[config.mk]
export PLATFORM = asap7
export DESIGN_NAME = muldiv_unit_flat
export DESIGN_NICKNAME = d
export VERILOG_FILES = /design/src/rtl/mips_pkg.sv /design/src/rtl/muldiv_unit_if.sv /design/src/rtl/muldiv_unit.sv /design/src/flat_wrapper.sv
export SDC_FILE = /design/constraint.sdc
export NUM_CORES = 1
export LEC_CHECK = 0
export BUFFER_PORTS_ARGS = -buffer_cell BUFx2_ASAP7_75t_R
export CAP_MARGIN = 5
export CELL_PAD_IN_SITES_DETAIL_PLACEMENT = 0
export CELL_PAD_IN_SITES_GLOBAL_PLACEMENT = 2
export CORE_ASPECT_RATIO = 1.2
export CORE_UTILIZATION = 37
export CORNER = WC
export CTS_CLUSTER_SIZE = 14
export DETAILED_ROUTE_END_ITERATION = 12
export PLACE_DENSITY_LB_ADDON = 0.05
export SETUP_SLACK_MARGIN = 5.0
export SLEW_MARGIN = 15
export SYNTH_ARGS = -nofsm -noshare
export SYNTH_HDL_FRONTEND = slang
export SYNTH_SLANG_ARGS = --single-unit
[constraint.sdc]
# times in ps, capacitances in fF
create_clock -name clk -period 830 [get_ports clk]
set_input_delay 41.5 -clock clk [delete_from_list [all_inputs] [get_ports clk]]
set_output_delay 41.5 -clock clk [all_outputs]
set_load 2 [all_outputs]
[src/rtl/mips_pkg.sv]
// rtl/mips_pkg.sv - shared encodings and state type for the HI/LO multiply/divide unit
package mips_pkg;

  localparam logic [1:0] MD_OP_MULT  = 2'b00;
  localparam logic [1:0] MD_OP_MULTU = 2'b01;
  localparam logic [1:0] MD_OP_DIV   = 2'b10;
  localparam logic [1:0] MD_OP_DIVU  = 2'b11;

  localparam int MD_ITERATIONS = 32;
  localparam int MD_LATENCY    = 33;

  typedef enum logic [1:0] {
    IDLE = 2'd0,
    CALC = 2'd1,
    SIGN = 2'd2
  } md_state_t;

endpackage

[src/rtl/muldiv_unit_if.sv]
// rtl/muldiv_unit_if.sv - request, MTHI/MTLO and HI/LO result bundle of the multiply/divide unit
interface muldiv_unit_if #(
  parameter int WIDTH = 32
);

  logic             start;
  logic [1:0]       op;
  logic [WIDTH-1:0] a;
  logic [WIDTH-1:0] b;
  logic             hi_we;
  logic             lo_we;
  logic [WIDTH-1:0] wdata;
  logic             busy;
  logic             done;
  logic [WIDTH-1:0] hi;
  logic [WIDTH-1:0] lo;

  modport master (
    output start, op, a, b, hi_we, lo_we, wdata,
    input  busy, done, hi, lo
  );

  modport slave (
    input  start, op, a, b, hi_we, lo_we, wdata,
    output busy, done, hi, lo
  );

endinterface

[src/rtl/muldiv_unit.sv]
// rtl/muldiv_unit.sv - iterative MULT/MULTU/DIV/DIVU engine holding the architectural HI/LO registers
module muldiv_unit
  import mips_pkg::*;
#(
  parameter int WIDTH = 32
) (
  input  logic          clk,
  input  logic          rst_n,
  muldiv_unit_if.slave  md
);

  localparam int CW = $clog2(MD_ITERATIONS);

  md_state_t          state;
  logic [1:0]         op_q;
  logic               sa_q;
  logic               sb_q;
  logic [WIDTH-1:0]   ma_q;
  logic [WIDTH-1:0]   mb_q;
  logic [2*WIDTH-1:0] acc;
  logic [CW-1:0]      cnt;
  logic [WIDTH-1:0]   hi_q;
  logic [WIDTH-1:0]   lo_q;
  logic               done_q;

  function automatic logic [WIDTH-1:0] neg_w(input logic [WIDTH-1:0] x);
    return ~x + WIDTH'(1);
  endfunction

  function automatic logic [2*WIDTH-1:0] neg_2w(input logic [2*WIDTH-1:0] x);
    return ~x + (2*WIDTH)'(1);
  endfunction

  // Signed ops are MULT/DIV, i.e. op[0] clear
  logic             a_neg;
  logic             b_neg;
  logic [WIDTH-1:0] abs_a;
  logic [WIDTH-1:0] abs_b;
  assign a_neg = ~md.op[0] & md.a[WIDTH-1];
  assign b_neg = ~md.op[0] & md.b[WIDTH-1];
  assign abs_a = a_neg ? neg_w(md.a) : md.a;
  assign abs_b = b_neg ? neg_w(md.b) : md.b;

  // acc holds {partial product, multiplier} for multiply and {remainder, dividend/quotient} for divide
  logic [WIDTH:0] mul_sum;
  logic [WIDTH:0] div_shift;
  logic [WIDTH:0] div_diff;
  logic           div_ge;
  assign mul_sum   = {1'b0, acc[2*WIDTH-1:WIDTH]} + {1'b0, (acc[0] ? ma_q : {WIDTH{1'b0}})};
  assign div_shift = {acc[2*WIDTH-1:WIDTH], acc[WIDTH-1]};
  assign div_diff  = div_shift - {1'b0, mb_q};
  assign div_ge    = ~div_diff[WIDTH];

  logic [2*WIDTH-1:0] prod_fix;
  logic [WIDTH-1:0]   quo_fix;
  logic [WIDTH-1:0]   rem_fix;
  logic               div_zero;
  assign prod_fix = (sa_q ^ sb_q) ? neg_2w(acc) : acc;
  assign quo_fix  = (sa_q ^ sb_q) ? neg_w(acc[WIDTH-1:0]) : acc[WIDTH-1:0];
  assign rem_fix  = sa_q ? neg_w(acc[2*WIDTH-1:WIDTH]) : acc[2*WIDTH-1:WIDTH];
  assign div_zero = (mb_q == {WIDTH{1'b0}});

  always_ff @(posedge clk or negedge rst_n) begin
    if (!rst_n) begin
      state  <= IDLE;
      op_q   <= 2'b00;
      sa_q   <= 1'b0;
      sb_q   <= 1'b0;
      ma_q   <= '0;
      mb_q   <= '0;
      acc    <= '0;
      cnt    <= '0;
      hi_q   <= '0;
      lo_q   <= '0;
      done_q <= 1'b0;
    end else begin
      done_q <= 1'b0;
      case (state)
        IDLE: begin
          if (md.start) begin
            op_q  <= md.op;
            sa_q  <= a_neg;
            sb_q  <= b_neg;
            ma_q  <= abs_a;
            mb_q  <= abs_b;
            acc   <= {{WIDTH{1'b0}}, (md.op[1] ? abs_a : abs_b)};
            cnt   <= '0;
            state <= CALC;
          end else begin
            if (md.hi_we) hi_q <= md.wdata;
            if (md.lo_we) lo_q <= md.wdata;
          end
        end
        CALC: begin
          if (op_q[1])
            acc <= {(div_ge ? div_diff[WIDTH-1:0] : div_shift[WIDTH-1:0]), acc[WIDTH-2:0], div_ge};
          else
            acc <= {mul_sum, acc[WIDTH-1:1]};
          cnt <= cnt + CW'(1);
          if (cnt == CW'(MD_ITERATIONS - 1)) state <= SIGN;
        end
        SIGN: begin
          if (!op_q[1]) begin
            hi_q <= prod_fix[2*WIDTH-1:WIDTH];
            lo_q <= prod_fix[WIDTH-1:0];
          end else if (div_zero) begin
            // Divide by zero reports all-ones quotient and the untouched dividend
            hi_q <= sa_q ? neg_w(ma_q) : ma_q;
            lo_q <= {WIDTH{1'b1}};
          end else begin
            hi_q <= rem_fix;
            lo_q <= quo_fix;
          end
          done_q <= 1'b1;
          state  <= IDLE;
        end
        default: state <= IDLE;
      endcase
    end
  end

  assign md.busy = (state != IDLE);
  assign md.done = done_q;
  assign md.hi   = hi_q;
  assign md.lo   = lo_q;

endmodule

[src/flat_wrapper.sv]
// flat-port wrapper written by rule: the top's interface ports become plain ports
module muldiv_unit_flat import mips_pkg::*;
#(
  parameter int WIDTH = 32
)
  (clk, rst_n, md_start, md_op, md_a, md_b, md_hi_we, md_lo_we, md_wdata, md_busy, md_done, md_hi, md_lo);
  muldiv_unit_if #(.WIDTH(WIDTH)) md_i ();
  input  logic clk;
  input  logic rst_n;
  input wire logic [$bits(md_i.start)-1:0] md_start;
  input wire logic [$bits(md_i.op)-1:0] md_op;
  input wire logic [$bits(md_i.a)-1:0] md_a;
  input wire logic [$bits(md_i.b)-1:0] md_b;
  input wire logic [$bits(md_i.hi_we)-1:0] md_hi_we;
  input wire logic [$bits(md_i.lo_we)-1:0] md_lo_we;
  input wire logic [$bits(md_i.wdata)-1:0] md_wdata;
  output wire logic [$bits(md_i.busy)-1:0] md_busy;
  output wire logic [$bits(md_i.done)-1:0] md_done;
  output wire logic [$bits(md_i.hi)-1:0] md_hi;
  output wire logic [$bits(md_i.lo)-1:0] md_lo;
  assign md_i.start = md_start;
  assign md_i.op = md_op;
  assign md_i.a = md_a;
  assign md_i.b = md_b;
  assign md_i.hi_we = md_hi_we;
  assign md_i.lo_we = md_lo_we;
  assign md_i.wdata = md_wdata;
  assign md_busy = md_i.busy;
  assign md_done = md_i.done;
  assign md_hi = md_i.hi;
  assign md_lo = md_i.lo;
  muldiv_unit #(.WIDTH(WIDTH)) u_core (.clk(clk), .rst_n(rst_n), .md(md_i));
endmodule
# [Yosys cells after proc, flatten, opt, wreduce, memory -nomap -nowiden]
# Index checks and enable logic that the tools add are counted.
[totals] latch_bits=0 mem_count=0 mem_bits_ro=0 ramBits=0 out_inout_bits=66 input_bits=103 regBits=204
[classes] n_lt_le_gt_ge=0 n_shift=0 n_bitwise=11 eq_ne=8 n_mul=0 div_mod_pow=0 n_addsub=9 n_reduce_logical=10 n_mux=28
[op_table] op="32-bit 2-to-1 mux" n=16
[op_table] op="64-bit 2-to-1 mux" n=3
[op_table] op="32-bit by 1-bit adder with 32-bit output (second input constant)" n=5
[op_table] op="32-bit NOT" n=5
[op_table] op="32-bit case mux with 2 select lines" n=2
[op_table] op="64-bit case mux with 2 select lines" n=1
[op_table] op="64-bit by 1-bit adder with 64-bit output (second input constant)" n=1
[op_table] op="64-bit NOT" n=1
[op_table] op="32-bit by 32-bit adder with 33-bit output" n=1
[op_table] op="33-bit by 32-bit subtractor with 33-bit output" n=1
[op_table] op="32-bit zero test" n=1
[op_table] op="5-bit case mux with 2 select lines" n=1
[op_table] op="2-bit != test (second input constant)" n=4
[op_table] op="2-bit AND reduction" n=3
[op_table] op="3-bit AND reduction" n=2
[op_table] op="2-bit nonzero test" n=3
[op_table] op="5-bit by 1-bit adder with 5-bit output (second input constant)" n=1
[op_table] op="5-bit equality test (second input constant)" n=1
[op_table] op="5-bit 2-to-1 mux" n=1
[op_table] op="2-bit 2-to-1 mux" n=2
[op_table] op="2-bit case mux with 2 select lines" n=1
[op_table] op="1-bit AND" n=2
[op_table] op="2-bit by 1-bit equality test with 1-bit output (second input constant)" n=1
[op_table] op="2-bit equality test (second input constant)" n=1
[op_table] op="other kinds (5)" n=6

# [Longest topological paths before layout]
# Gate-level depths: netlist of run 1.
[logic_depth] ltp_word=6 ltp_mapped=17 ltp_nobuf=12

# [Worst setup path before layout of run 1]
# OpenSTA, ideal clock, no wires.
[synth_timing] path_type="reg2reg" start="register u_core.acc[0]" end="register u_core.acc[59]" path_slack_ps=-74.7 path_buffers=6 setup_ps=35.8 synth_period_minus_slack_ps=904.7 required_ps=794.2 arrival_time_ps=868.9 stages_incl_launch_ff=18 cell_sequence="DFFASRHQNx1 BUFx3 BUFx2 BUFx2 BUFx2 BUFx2 BUFx2 OR2x2 FAx1 AND2x2 MAJx2 AO22x1 AOI21x1 OA211x2 OR3x1 OA222x2 XNOR2x2 AO221x1"
[synth_via] elab_chain_len=4
[synth_lines] element="start, declared" line_no="muldiv_unit.sv:20" rtl="logic [2*WIDTH-1:0] acc;"
[synth_lines] element="start signal, assigned" line_no="muldiv_unit.sv:86" rtl="acc <= {{WIDTH{1'b0}}, (md.op[1] ? abs_a : abs_b)};"
[synth_lines] element="start signal, assigned" line_no="muldiv_unit.sv:96" rtl="acc <= {(div_ge ? div_diff[WIDTH-1:0] : div_shift[WIDTH-1:0]), acc[WIDTH-2:0], div_ge};"
[synth_lines] element="start signal, assigned" line_no="muldiv_unit.sv:98" rtl="acc <= {mul_sum, acc[WIDTH-1:1]};"
[synth_lines] element="32-bit 2-to-1 mux" line_no="muldiv_unit.sv:49" rtl="assign mul_sum = {1'b0, acc[2*WIDTH-1:WIDTH]} + {1'b0, (acc[0] ? ma_q : {WIDTH{1'b0}})};"
[synth_lines] element="32-bit by 32-bit adder with 33-bit output" line_no="muldiv_unit.sv:49"
[synth_lines] element="64-bit 2-to-1 mux" line_no="muldiv_unit.sv:95" rtl="if (op_q[1])"
[synth_lines] element="64-bit case mux with 2 select lines" line_no="muldiv_unit.sv:78" rtl="case (state)"
# No other way between the ends.
# A chain may end at the register's enable or synchronous reset.

# [Final worst setup path of run 1]
[layout_timing] start="register u_core.acc[0]" end="register u_core.acc[56]"
# Same word-level chain as after synthesis.

==> summary.md, run 1 <==
| Metric | Value |
|---|---|
| M3 capacity usage during global routing | `between 20% and 30%` |
| CP startpoint kind | `register` |
| Synth top area cells | `DFFASRHQNx1 (23%), XNOR2x2 (12%), AO21x1 (6.6%), OA21x2 (6.5%), BUFx2 (5.0%)` |
| Fin area | `roughly 370 um^2` |
| Gr usage total | `13.44%` |
| Post-CTS Setup Bufs | `0` |
| Final Hold Vio Count | `0` |
| CP endpoint kind | `register` |
| Warnings, synthesis | `1` |
| Final TNS setup | `0 ps` |
| Maximum clock insertion buffer count | `3` |
| Ys async rst share | `100.0%` |
| Ys flop type | `DFFASRHQNx1` |
| Setup crit start | `u_core.acc[0]` |
| Synth area leader | `DFFASRHQNx1` |
| Achievable frequency | `1271 MHz` |
| Chip Height | `34.71 um` |
| Core box area | `approximately 880 um^2` |
| Vias in the first global route | `23800` |
| Avg WL per Cell | `3.508 um` |
| Reg power frac | `about 18%` |
| Avg Inst Size Synth | `around 0.12 um^2` |
| Post-CTS Hold Buffers | `about 120` |
| Critical path arrival | `876 ps` |
| Result of the run | `finished, final reports clean` |
| Final ANT Viol Nets | `0` |
| CTS Buf Count | `18` |
| Reg2reg start | `u_core.acc[0]` |
| Sequential-to-total area share from yosys stat | `a little under a quarter` |
| Routed WL | `11820 um` |
| Reg clk slew, reported paths | `19 ps` |
| M4 Use GR | `2.143%` |
| Max Slew Vio Count | `0` |
| TritonRoute pass-1 iters | `4` |
| Pint | `about 0.0019 W` |
| ANT cells | `0` |
| DRC | `0` |
| Root Driver | `BUFx8` |
| PD cells | `9136 nW/um^2` |
| TritonCTS Sinks | `203` |
| Final Power | `0.003364 W` |
| Lkg Pwr | `3662 nW` |
| I/O Buffers | `168` |
| Kind of critical path | `register to register` |
| Number of distinct library cells after synthesis | `43` |
| Mapped Cells | `2663` |
| CTS tree | `built` |
| DR vias | `28030` |
| M2 Usage GRT | `a little under a third` |
| HPWL Detailed | `9460 um` |
| Slew @ Worst Pin | `about 270 ps` |
| # IOs | `about 170` |
| Min Clock Period, post-route | `roughly 790 ps` |
| Area after DPL | `around 350 um^2` |
| Drt first-iter violations | `579` |
| Final-report setup violation count | `0` |
| Insertion delay to the later sink of the worst-skew pair | `around 130 ps` |
| Hold Crit Start | `md_b[16]` |
| Die Area | `1016 um^2` |
| GR peak layer | `M2` |
| Period utilization | `94.77%` |
| Post-DR vias/cell | `8.321` |
| FF+latch count, synth | `203` |
| Pre-CTS setup slack | `between 60 and 70 ps` |
| Clk pwr share | `between 6 and 7%` |
| Setup WS post-layout | `43.39 ps` |
| CTS H-tree lvls | `1` |
| Max VDD drop | `roughly 3.1 mV` |
| Commonest non-fill, non-tap cells in the layout | `BUFx2 (388), XNOR2x2 (254), AO21x1 (249)` |
| Grt ovf | `0` |
| Area grow syn2layout | `11.60%` |
| Share of layout cells above drive strength 1 | `a little under half` |
| Worst path required time | `roughly 900 ps` |
| Layout Nets | `between 3000 and 4000` |
| Sw Ratio | `43.02%` |
| Hold WC Path Type | `primary input to register` |
| Die width | `29.26 um` |
| Net Sw Power | `0.001447 W` |
| RSZ-0062 raised after global routing | `false` |
| Logic pwr share | `76.4%` |
| Largest net degree at the start of global routing | `77` |
| Cell area after synthesis | `roughly 330 um^2` |
| First-pass GRT wire length | `16340 um` |
| Initial Util | `37.41%` |
| Final GP Congestion | `about 0.62` |
| Core Rows | `120` |
| Max-slew headroom at the worst pin | `16.68%` |
| Commonest non-fill, non-tap cell in the layout | `BUFx2` |
| Synth top area share | `23.33%` |
| Final clock skew | `15.48 ps` |
| Max-cap violations | `0` |
| Worst Path Max Fanout | `56` |
## final cells by class
cell class                      instances  area [um^2]
Clock inverter                          2       0.4666
Timing Repair Buffer                  416        31.76
Sequential cell                       203        76.95
Clock buffer                           19        5.511
Tie cell                              203        8.879
Multi-Input combinational cell       2046        227.9
Inverter                              179        7.961
Tap cell                              301        8.777
Fill cell                            4686        513.6
## routing by layer
metal | routed length [um] | vias up | part of all wire [%]
M7 | 0 | - | 0
M3 | 6070 | 1591 | 51
M1 | - | 10010 | -
M6 | 0 | 0 | 0
M4 | 839 | 130 | 7.1
M2 | 4712 | 16300 | 40
M5 | 194 | 2 | 1.6
## sequential cells by signal, summed over array words and instances, names as in the netlist
register        flops
u_core.cnt          5
u_core.op_q         1
u_core.md.hi       32
u_core.md.done      1
u_core.sb_q         1
u_core.md.lo       32
u_core.sa_q         1
u_core.mb_q        32
u_core.ma_q        32
u_core.state        2
u_core.acc         64
## final timing paths
kind                                     to  slack [ps]  cells past startpoint
hold / removal              u_core.mb_q[16]           6                      3
hold reg to reg            u_core.md.hi[14]          86                      1
min in group asynchronous  u_core.md.hi[13]          12                      4
setup reg to reg             u_core.acc[56]          43                     11
setup / recovery             u_core.acc[56]          43                     11
max in group asynchronous   u_core.mb_q[17]         717                      4
## cell usage after synthesis (all sizes together), types with 16 or more instances
cell       number
AND5           29
OA211          94
AOI21          37
AO32           20
OR3           143
AO21          250
AO221          35
AO222          18
NOR2          102
BUF           234
MAJ            19
AO22           16
OR2            98
OA22           30
XNOR2         254
OA31           26
OR4            38
INV           179
AND3          127
NAND2         145
OA21          210
XOR2           48
OAI21          50
OR5            18
AND4           56
AND2          132
DFFASRHQN     203
## power by group through the flow
stage                     Sequential, W  Clock, W  Combinational [W]
after global placement         0.000589         0            0.00254
after CTS                      0.000586  0.000209            0.00255
after detailed placement       0.000590         0            0.00254
final                          0.000588  0.000206            0.00257
after global routing           0.000597  0.000217            0.00266
after floorplan                0.000500         0            0.00222
## per-stage QoR
step	instances	util, %	hold WS [ps]
floorplan	2865	-	13.25
global placement	3228	40.07	67.38
detailed placement	3228	40.07	67.89
CTS	3364	41.71	0.1681
global route	3369	41.75	0.1017
finish	3369	41.75	5.557
## kinds of logic after synthesis
logic type	share of synthesized area, %
AOI/OAI and AO/OA	28.49
DFF	23.33
other	0.01326
adders and majority gates	0.8794
buffers and inverters	7.601
xor gates and xnor gates	14.68
and+or+nand+nor	25.01
## critical path, stage by stage, from the launching register on
cell and delay [ps]:
DFFASRHQNx1 100, BUFx6f 62, INVx2 87, AND5x1 75, OR3x1 40, AO22x1 49, AOI221x1 41, AO21x1 70
OA21x2 52, OA21x2 37, XNOR2x2 46, AO221x1 43
(Power assumes the default switching activity.)
==> inputs of run 2 (changes only) <==
--- a/config.mk
+++ b/config.mk
@@ -10,6 +10,7 @@
 export CELL_PAD_IN_SITES_DETAIL_PLACEMENT = 0
 export CELL_PAD_IN_SITES_GLOBAL_PLACEMENT = 2
 export CORE_ASPECT_RATIO = 1.2
+export CORE_MARGIN = 1
 export CORE_UTILIZATION = 37
 export CORNER = WC
 export CTS_CLUSTER_SIZE = 14
==> constraint.sdc (replaced) <==
# times in ps, capacitances in fF
create_clock -name clk -period 830 [get_ports clk]
set_input_delay 0 -clock clk [delete_from_list [all_inputs] [get_ports clk]]
set_output_delay 0 -clock clk [all_outputs]
set_load 2 [all_outputs]
==> summary.md, run 2 (same netlist as run 1, synthesis figures left out) <==
| Metric | Value |
|---|---|
| Result of the run | `finished, violations left (was finished, final reports clean)` |
| Failing checks | `hold timing` |
| RSZ-0062 raised after global routing | `false (unchanged)` |
| Hold_ws | `-3.492 ps (was 5.557 ps)` |
| Drt first-iter violations | `615 (was 579)` |
| Commonest non-fill, non-tap cell in the layout | `BUFx2 (unchanged)` |
| Pre-CTS setup slack | `59.58 ps (was 66.87 ps)` |
| Post-CTS Setup Bufs | `0 (unchanged)` |
| Final Hold Vio Count | `2 (was 0)` |
| CP endpoint kind | `register (unchanged)` |
| Avg WL per Cell | `3.387 um (was 3.508 um)` |
| CTS H-tree lvls | `1 (unchanged)` |
| DR vias | `28950 (was 28030)` |
| Vias in the first global route | `25040 (was 23800)` |
| Gr usage total | `13.72% (was 13.44%)` |
| Final-report setup violation count | `0 (unchanged)` |
| Chip Height | `34.71 um (unchanged)` |
| Final Power | `0.003385 W (was 0.003364 W)` |
| Final GP Congestion | `0.6084 (was 0.6244)` |
| Kind of critical path | `register to register (unchanged)` |
| Post-DR vias/cell | `8.144 (was 8.321)` |
| Worst Path Max Fanout | `56 (unchanged)` |
| Period utilization | `95.53% (was 94.77%)` |
| Root Driver | `BUFx8 (unchanged)` |
| Die width | `29.26 um (unchanged)` |
| CP startpoint kind | `register (unchanged)` |
| Number of flip-flops under the largest register name | `64 (unchanged)` |
| Share of layout cells above drive strength 1 | `48.43% (was 45.31%)` |
| # IOs | `169 (unchanged)` |
| DRC | `0 (unchanged)` |
| I/O Buffers | `168 (unchanged)` |
| Core Rows | `120 (unchanged)` |
| Max Slew Vio Count | `0 (unchanged)` |
| Min Clock Period, post-route | `792.9 ps (was 786.6 ps)` |
| Area grow syn2layout | `15.68% (was 11.60%)` |
| Largest net degree at the start of global routing | `77 (unchanged)` |
| Final TNS setup | `0 ps (unchanged)` |
| Die Area | `1016 um^2 (unchanged)` |
| First-pass GRT wire length | `16760 um (was 16340 um)` |
| CP peak stage delay | `101 ps (was 100 ps)` |
| Reg clk slew, reported paths | `20 ps (was 19 ps)` |
| Initial Util | `37.41% (unchanged)` |
| Post-CTS Hold Buffers | `300 (was 115)` |
| Critical path arrival | `884 ps (was 876 ps)` |
| Top reg by flops | `u_core.acc (unchanged)` |
| Layout Nets | `3356 (was 3172)` |
| Lkg Pwr | `3849 nW (was 3662 nW)` |
| Max VDD drop | `3.120 mV (was 3.134 mV)` |
| Grt ovf | `0 (unchanged)` |
| Insertion delay to the later sink of the worst-skew pair | `134 ps (was 133 ps)` |
| Final clock skew | `15.56 ps (was 15.48 ps)` |
| CTS tree | `built (unchanged)` |
| TritonCTS Sinks | `203 (unchanged)` |
| CTS Buf Count | `18 (unchanged)` |
| PD cells | `8869 nW/um^2 (was 9136 nW/um^2)` |
| Max-slew headroom at the worst pin | `14.42% (was 16.68%)` |
| Final core utilization | `43.28% (was 41.75%)` |
| Worst path required time | `921 ps (was 919 ps)` |
| Achievable frequency | `1261 MHz (was 1271 MHz)` |
| Commonest non-fill, non-tap cells in the layout | `BUFx2 (574), XNOR2x2 (254), AO21x1 (249) (was BUFx2 (388), XNOR2x2 (254), AO21x1 (249))` |
| HPWL Detailed | `9428 um (was 9460 um)` |
| Hold WC Path Type | `primary input to async pin (was primary input to register)` |
| TritonRoute pass-1 iters | `5 (was 4)` |
| Max-cap violations | `0 (unchanged)` |
| Slew @ Worst Pin | `273.9 ps (was 266.6 ps)` |
| Fillers | `4742 (was 4686)` |
| Crit-path cells | `BUFx6f -> INVx2 -> BUFx2 -> OA21x2 -> AO22x2 -> AOI21x1 -> OA211x2 -> OR3x1 -> OA222x2 -> XNOR2x2 -> AO221x1 (was BUFx6f -> INVx2 -> AND5x1 -> OR3x1 -> AO22x1 -> AOI221x1 -> AO21x1 -> OA21x2 -> OA21x2 -> XNOR2x2 -> AO221x1)` |
| Slowest cell on crit path | `DFFASRHQNx1 (unchanged)` |
| Routed WL | `12040 um (was 11820 um)` |
| Maximum clock insertion buffer count | `3 (unchanged)` |
| Core box area | `881.8 um^2 (unchanged)` |
| ANT cells | `0 (unchanged)` |
| Setup WS post-layout | `37.12 ps (was 43.39 ps)` |
| Final ANT Viol Nets | `0 (unchanged)` |
run 2: per-stage QoR:
| step | instances | cell area [um^2] | hold WS, ps |
|---|---|---|---|
| final | 3555 | 381.7 | -3.492 |
| after floorplan | 2865 | 339.0 | -28.25 |
| after detailed placement | 3228 | 353.2 | 26.48 |
| after global placement | 3228 | 353.2 | 27.52 |
| after CTS | 3551 | 381.4 | 0.1521 |
| after global routing | 3555 | 381.7 | 2.070 |
run 2: metal layers:
| metal | up-vias | GRT usage, % | routed length, um |
|---|---|---|---|
| M1 | 10380 | - | - |
| M2 | 16750 | 31.39 | 4619 |
| M3 | 1684 | 30.45 | 6274 |
| M4 | 137 | 2.158 | 882 |
| M5 | 0 | 2.057 | 265 |
| M6 | 0 | 0 | 0 |
| M7 | - | 0 | 0 |
run 2: path summary, 6_finish.rpt:
path	startpoint	to	slack, ps	cells after the start
worst max-delay path	u_core.acc[0]	u_core.acc[59]	37	11
worst min-delay path	rst_n	u_core.ma_q[10]	-3	5
worst max register to register	u_core.acc[0]	u_core.acc[59]	37	11
worst min register to register	u_core.md.hi[18]	u_core.md.hi[18]	88	1
max in group asynchronous	rst_n	u_core.mb_q[21]	755	5
min in group clk	md_a[21]	u_core.acc[21]	4	6
run 2: power breakdown:
group	switching, W	leakage, nW	internal (W)
registers	0.000161	508	0.000419
logic	0.00119	3210	0.00140
clock network	0.0000935	129	0.000117
total	0.00145	3850	0.00194
run 2: cell type report:
type                       instances  area, um^2  area share (%)
tie                              203       8.879           2.326
clock inverter                     1      0.3791         0.09932
multi-input combinational       2046       227.9           59.71
timing repair buffer             600       44.96           11.78
inverter                         179       7.961           2.086
tap                              301       8.777           2.300
clock buffer                      22       5.861           1.536
sequential                       203       76.95           20.16
run 2: worst max-delay path: cells and delay by family, from the launching register on:
family / cells / cell delay, ps
XOR/XNOR: 1 / 46
AND/OR/NAND/NOR: 1 / 52
buffers and inverters: 3 / 234
AO/OA/AOI/OAI: 6 / 270
flip-flops: 1 / 101
==> inputs of run 3 (changes only) <==
--- a/config.mk
+++ b/config.mk
@@ -10,12 +10,12 @@
 export CELL_PAD_IN_SITES_DETAIL_PLACEMENT = 0
 export CELL_PAD_IN_SITES_GLOBAL_PLACEMENT = 2
 export CORE_ASPECT_RATIO = 1.2
-export CORE_MARGIN = 1
 export CORE_UTILIZATION = 37
 export CORNER = WC
 export CTS_CLUSTER_SIZE = 14
 export DETAILED_ROUTE_END_ITERATION = 12
 export PLACE_DENSITY_LB_ADDON = 0.05
+export RECOVER_POWER = 100
 export SETUP_SLACK_MARGIN = 5.0
 export SLEW_MARGIN = 15
 export SYNTH_ARGS = -nofsm -noshare
==> summary.md, run 3 (same netlist as run 1, synthesis figures left out) <==
| Metric | Value |
|---|---|
| Lkg Pwr | `3827 nW (was 3849 nW)` |
| Hold depth | `6` |
| Placed Cells | `3228 (unchanged)` |
| Die width | `29.26 um (unchanged)` |
| Avg WL per Cell | `3.390 um (was 3.387 um)` |
| Area grow syn2layout | `15.45% (was 15.68%)` |
| Crit path max-delay family | `simple AND/OR/NAND/NOR gates (was compound AO/OA/AOI/OAI gates)` |
| Result of the run | `finished, violations left (unchanged)` |
| Area after DPL | `353.2 um^2 (unchanged)` |
| HPWL Detailed | `9428 um (unchanged)` |
| Crit-path cells | `BUFx6f -> BUFx3 -> NOR2x1 -> XNOR2x2 -> NAND2x1 -> OR2x2 -> OR4x1 -> OR2x2 -> OA22x2 -> NAND3x1 -> AO32x1 -> AO31x2 (was BUFx6f -> INVx2 -> BUFx2 -> OA21x2 -> AO22x2 -> AOI21x1 -> OA211x2 -> OR3x1 -> OA222x2 -> XNOR2x2 -> AO221x1)` |
| Chip Height | `34.71 um (unchanged)` |
| Final Power | `0.003387 W (was 0.003385 W)` |
| Routed WL | `12050 um (was 12040 um)` |
| Reg2reg start | `u_core.acc[0] (unchanged)` |
| Final-report setup violation count | `0 (unchanged)` |
| Final GP Congestion | `0.6084 (unchanged)` |
| Hold Crit Start | `md_a[15]` |
| CTS H-tree lvls | `1 (unchanged)` |
| Final Hold Vio Count | `0 (was 2)` |
| Failing checks | `slew limit (was hold timing)` |
| Commonest non-fill, non-tap cells in the layout | `BUFx2 (584), XNOR2x2 (254), AO21x1 (250) (was BUFx2 (574), XNOR2x2 (254), AO21x1 (249))` |
| Grt ovf | `0 (unchanged)` |
| Setup slack, reg-to-reg | `19 ps (was 37 ps)` |
| Critical path arrival | `902 ps (was 884 ps)` |
| I/O Buffers | `168 (unchanged)` |
| Final TNS setup | `0 ps (unchanged)` |
| Final clock skew | `15.46 ps (was 15.56 ps)` |
| Slowest cell on crit path | `BUFx3 (was DFFASRHQNx1)` |
| Drt first-iter violations | `530 (was 615)` |
| Core box area | `881.8 um^2 (unchanged)` |
| Worst path required time | `921 ps (about the same)` |
| Post-CTS Setup Bufs | `0 (unchanged)` |
| R2R Path End | `u_core.acc[61] (was u_core.acc[59])` |
| Maximum clock insertion buffer count | `3 (unchanged)` |
| Core Rows | `120 (unchanged)` |
| Clk pwr share | `6.2% (about the same)` |
| Min Clock Period, post-route | `810.7 ps (was 792.9 ps)` |
| Max-slew headroom at the worst pin | `-67.42% (was 14.42%)` |
| Max-cap violations | `0 (unchanged)` |
| Sw Ratio | `42.72% (was 42.71%)` |
| Logic pwr share | `76.6% (about the same)` |
| Kind of critical path | `register to register (unchanged)` |
| Commonest non-fill, non-tap cell in the layout | `BUFx2 (unchanged)` |
| CP endpoint kind | `register (unchanged)` |
| Final ANT Viol Nets | `0 (unchanged)` |
| Root Driver | `BUFx8 (unchanged)` |
| Worst Path Max Fanout | `56 (unchanged)` |
| Vias in the first global route | `25040 (unchanged)` |
| CP bufs+invs | `2 (was 3)` |
| Share of layout cells above drive strength 1 | `48.31% (was 48.43%)` |
| Layout Nets | `3356 (unchanged)` |
| Top reg by flops | `u_core.acc (unchanged)` |
| Max VDD drop | `3.121 mV (was 3.120 mV)` |
| Period utilization | `97.67% (was 95.53%)` |
| Insertion delay to the later sink of the worst-skew pair | `134 ps (about the same)` |
| RSZ-0062 raised after global routing | `false (unchanged)` |
| CTS tree | `built (unchanged)` |
| Reg power frac | `17.1% (was 17.2%)` |
| TritonCTS Sinks | `203 (unchanged)` |
| Pint | `0.001936 W (was 0.001935 W)` |
| Reg clk slew, reported paths | `26 ps (was 20 ps)` |
| Net Sw Power | `0.001447 W (was 0.001446 W)` |
| R2R cell count | `12 (was 11)` |
| CP startpoint kind | `register (unchanged)` |
| Max Slew Vio Count | `285 (was 0)` |
| Achievable frequency | `1234 MHz (was 1261 MHz)` |
| # IOs | `169 (unchanged)` |
| Most frequent cell on the critical path | `OR2x2` |
| Post-DR vias/cell | `8.153 (was 8.144)` |
| CTS Buf Count | `18 (unchanged)` |
| Largest net degree at the start of global routing | `77 (unchanged)` |
| Worst hold endpoint | `u_core.ma_q[15]` |
| TritonRoute pass-1 iters | `4 (was 5)` |
| PD cells | `8893 nW/um^2 (was 8869 nW/um^2)` |
| DRC | `0 (unchanged)` |
| CP peak stage delay | `114 ps (was 101 ps)` |
| First-pass GRT wire length | `16760 um (unchanged)` |
| Initial Util | `37.41% (unchanged)` |
| Slew @ Worst Pin | `535.7 ps (was 273.9 ps)` |
| ANT cells | `0 (unchanged)` |
| Die Area | `1016 um^2 (unchanged)` |
| Hold WC Path Type | `primary input to register (was primary input to async pin)` |
| Fin area | `380.9 um^2 (was 381.7 um^2)` |
| DR vias | `28980 (was 28950)` |
| Number of flip-flops under the largest register name | `64 (unchanged)` |
| Gr usage total | `13.72% (unchanged)` |
| Non-filler cells, final | `3555 (unchanged)` |
[run 3: cell count changes in the layout (fill, tap and decap cells not counted), moves of 2 or more]
cell	previous run	this run
BUFx2	574	584
BUFx3	11	8
BUFx5	8	5
BUFx6f	7	5
BUFx8	6	4
[run 3: timing repair]
| item | 4_1_cts | 5_1_grt |
|---|---|---|
| setup endpoints to repair | 0 | 0 |
| hold buffers | 300 | 4 |
| endpoints found under the hold margin | 207 | 4 |
[run 3: per-layer routing]
metal / global-route usage (%) / vias to the layer above / wire [um] / part of all wire [%]
M1: - / 10380 / - / -
M2: 31.39 / 16810 / 4630 / 38
M3: 30.45 / 1653 / 6292 / 52
M4: 2.158 / 144 / 865 / 7.2
M5: 2.057 / 0 / 264 / 2.2
M6: 0 / 0 / 0 / 0
M7: 0 / - / 0 / 0
[run 3: tightest hold or removal path, stage by stage]
cell and delay [ps]:
BUFx2 19, BUFx2 28, BUFx2 29, XNOR2x2 34
NAND2x1 21, OA21x2 31
[run 3: cell type report]
type	count	area [um^2]
Sequential cell	203	76.95
Tap cell	301	8.777
Fill cell	4760	500.9
Timing Repair Buffer	600	44.44
Tie cell	203	8.879
Clock buffer	22	5.861
Clock inverter	1	0.3791
Inverter	179	7.902
Multi-Input combinational cell	2046	227.7
[run 3: stage by stage]
step	worst slack, ps	utilization (%)	hold WS (ps)
3_5_place_dp	59.58	40.05	26.48
2_1_floorplan	13.05	-	-28.25
4_1_cts	48.43	43.25	0.1521
5_1_grt	13.12	43.19	2.795
3_3_place_gp	61.95	40.05	27.52
6_report	19.33	43.19	6.408
[run 3: worst max-delay path by stage]
stage                        start             end  slack (ps)  cells past startpoint
finish               u_core.acc[0]  u_core.acc[61]          19                     12
global route         u_core.acc[0]  u_core.acc[61]          13                     12
floorplan            u_core.acc[0]  u_core.acc[59]          13                     17
detailed placement  u_core.mb_q[0]  u_core.acc[32]          60                     13
CTS                 u_core.mb_q[0]  u_core.acc[37]          48                     13
global placement    u_core.mb_q[0]  u_core.acc[34]          62                     13
[run 3: power groups by stage]
stage               combinational (W)  clock (W)  sequential, W
floorplan                     0.00222          0       0.000500
global placement              0.00254          0       0.000582
detailed placement            0.00254          0       0.000584
CTS                           0.00258   0.000213       0.000580
global route                  0.00269   0.000221       0.000590
finish                        0.00260   0.000211       0.000580
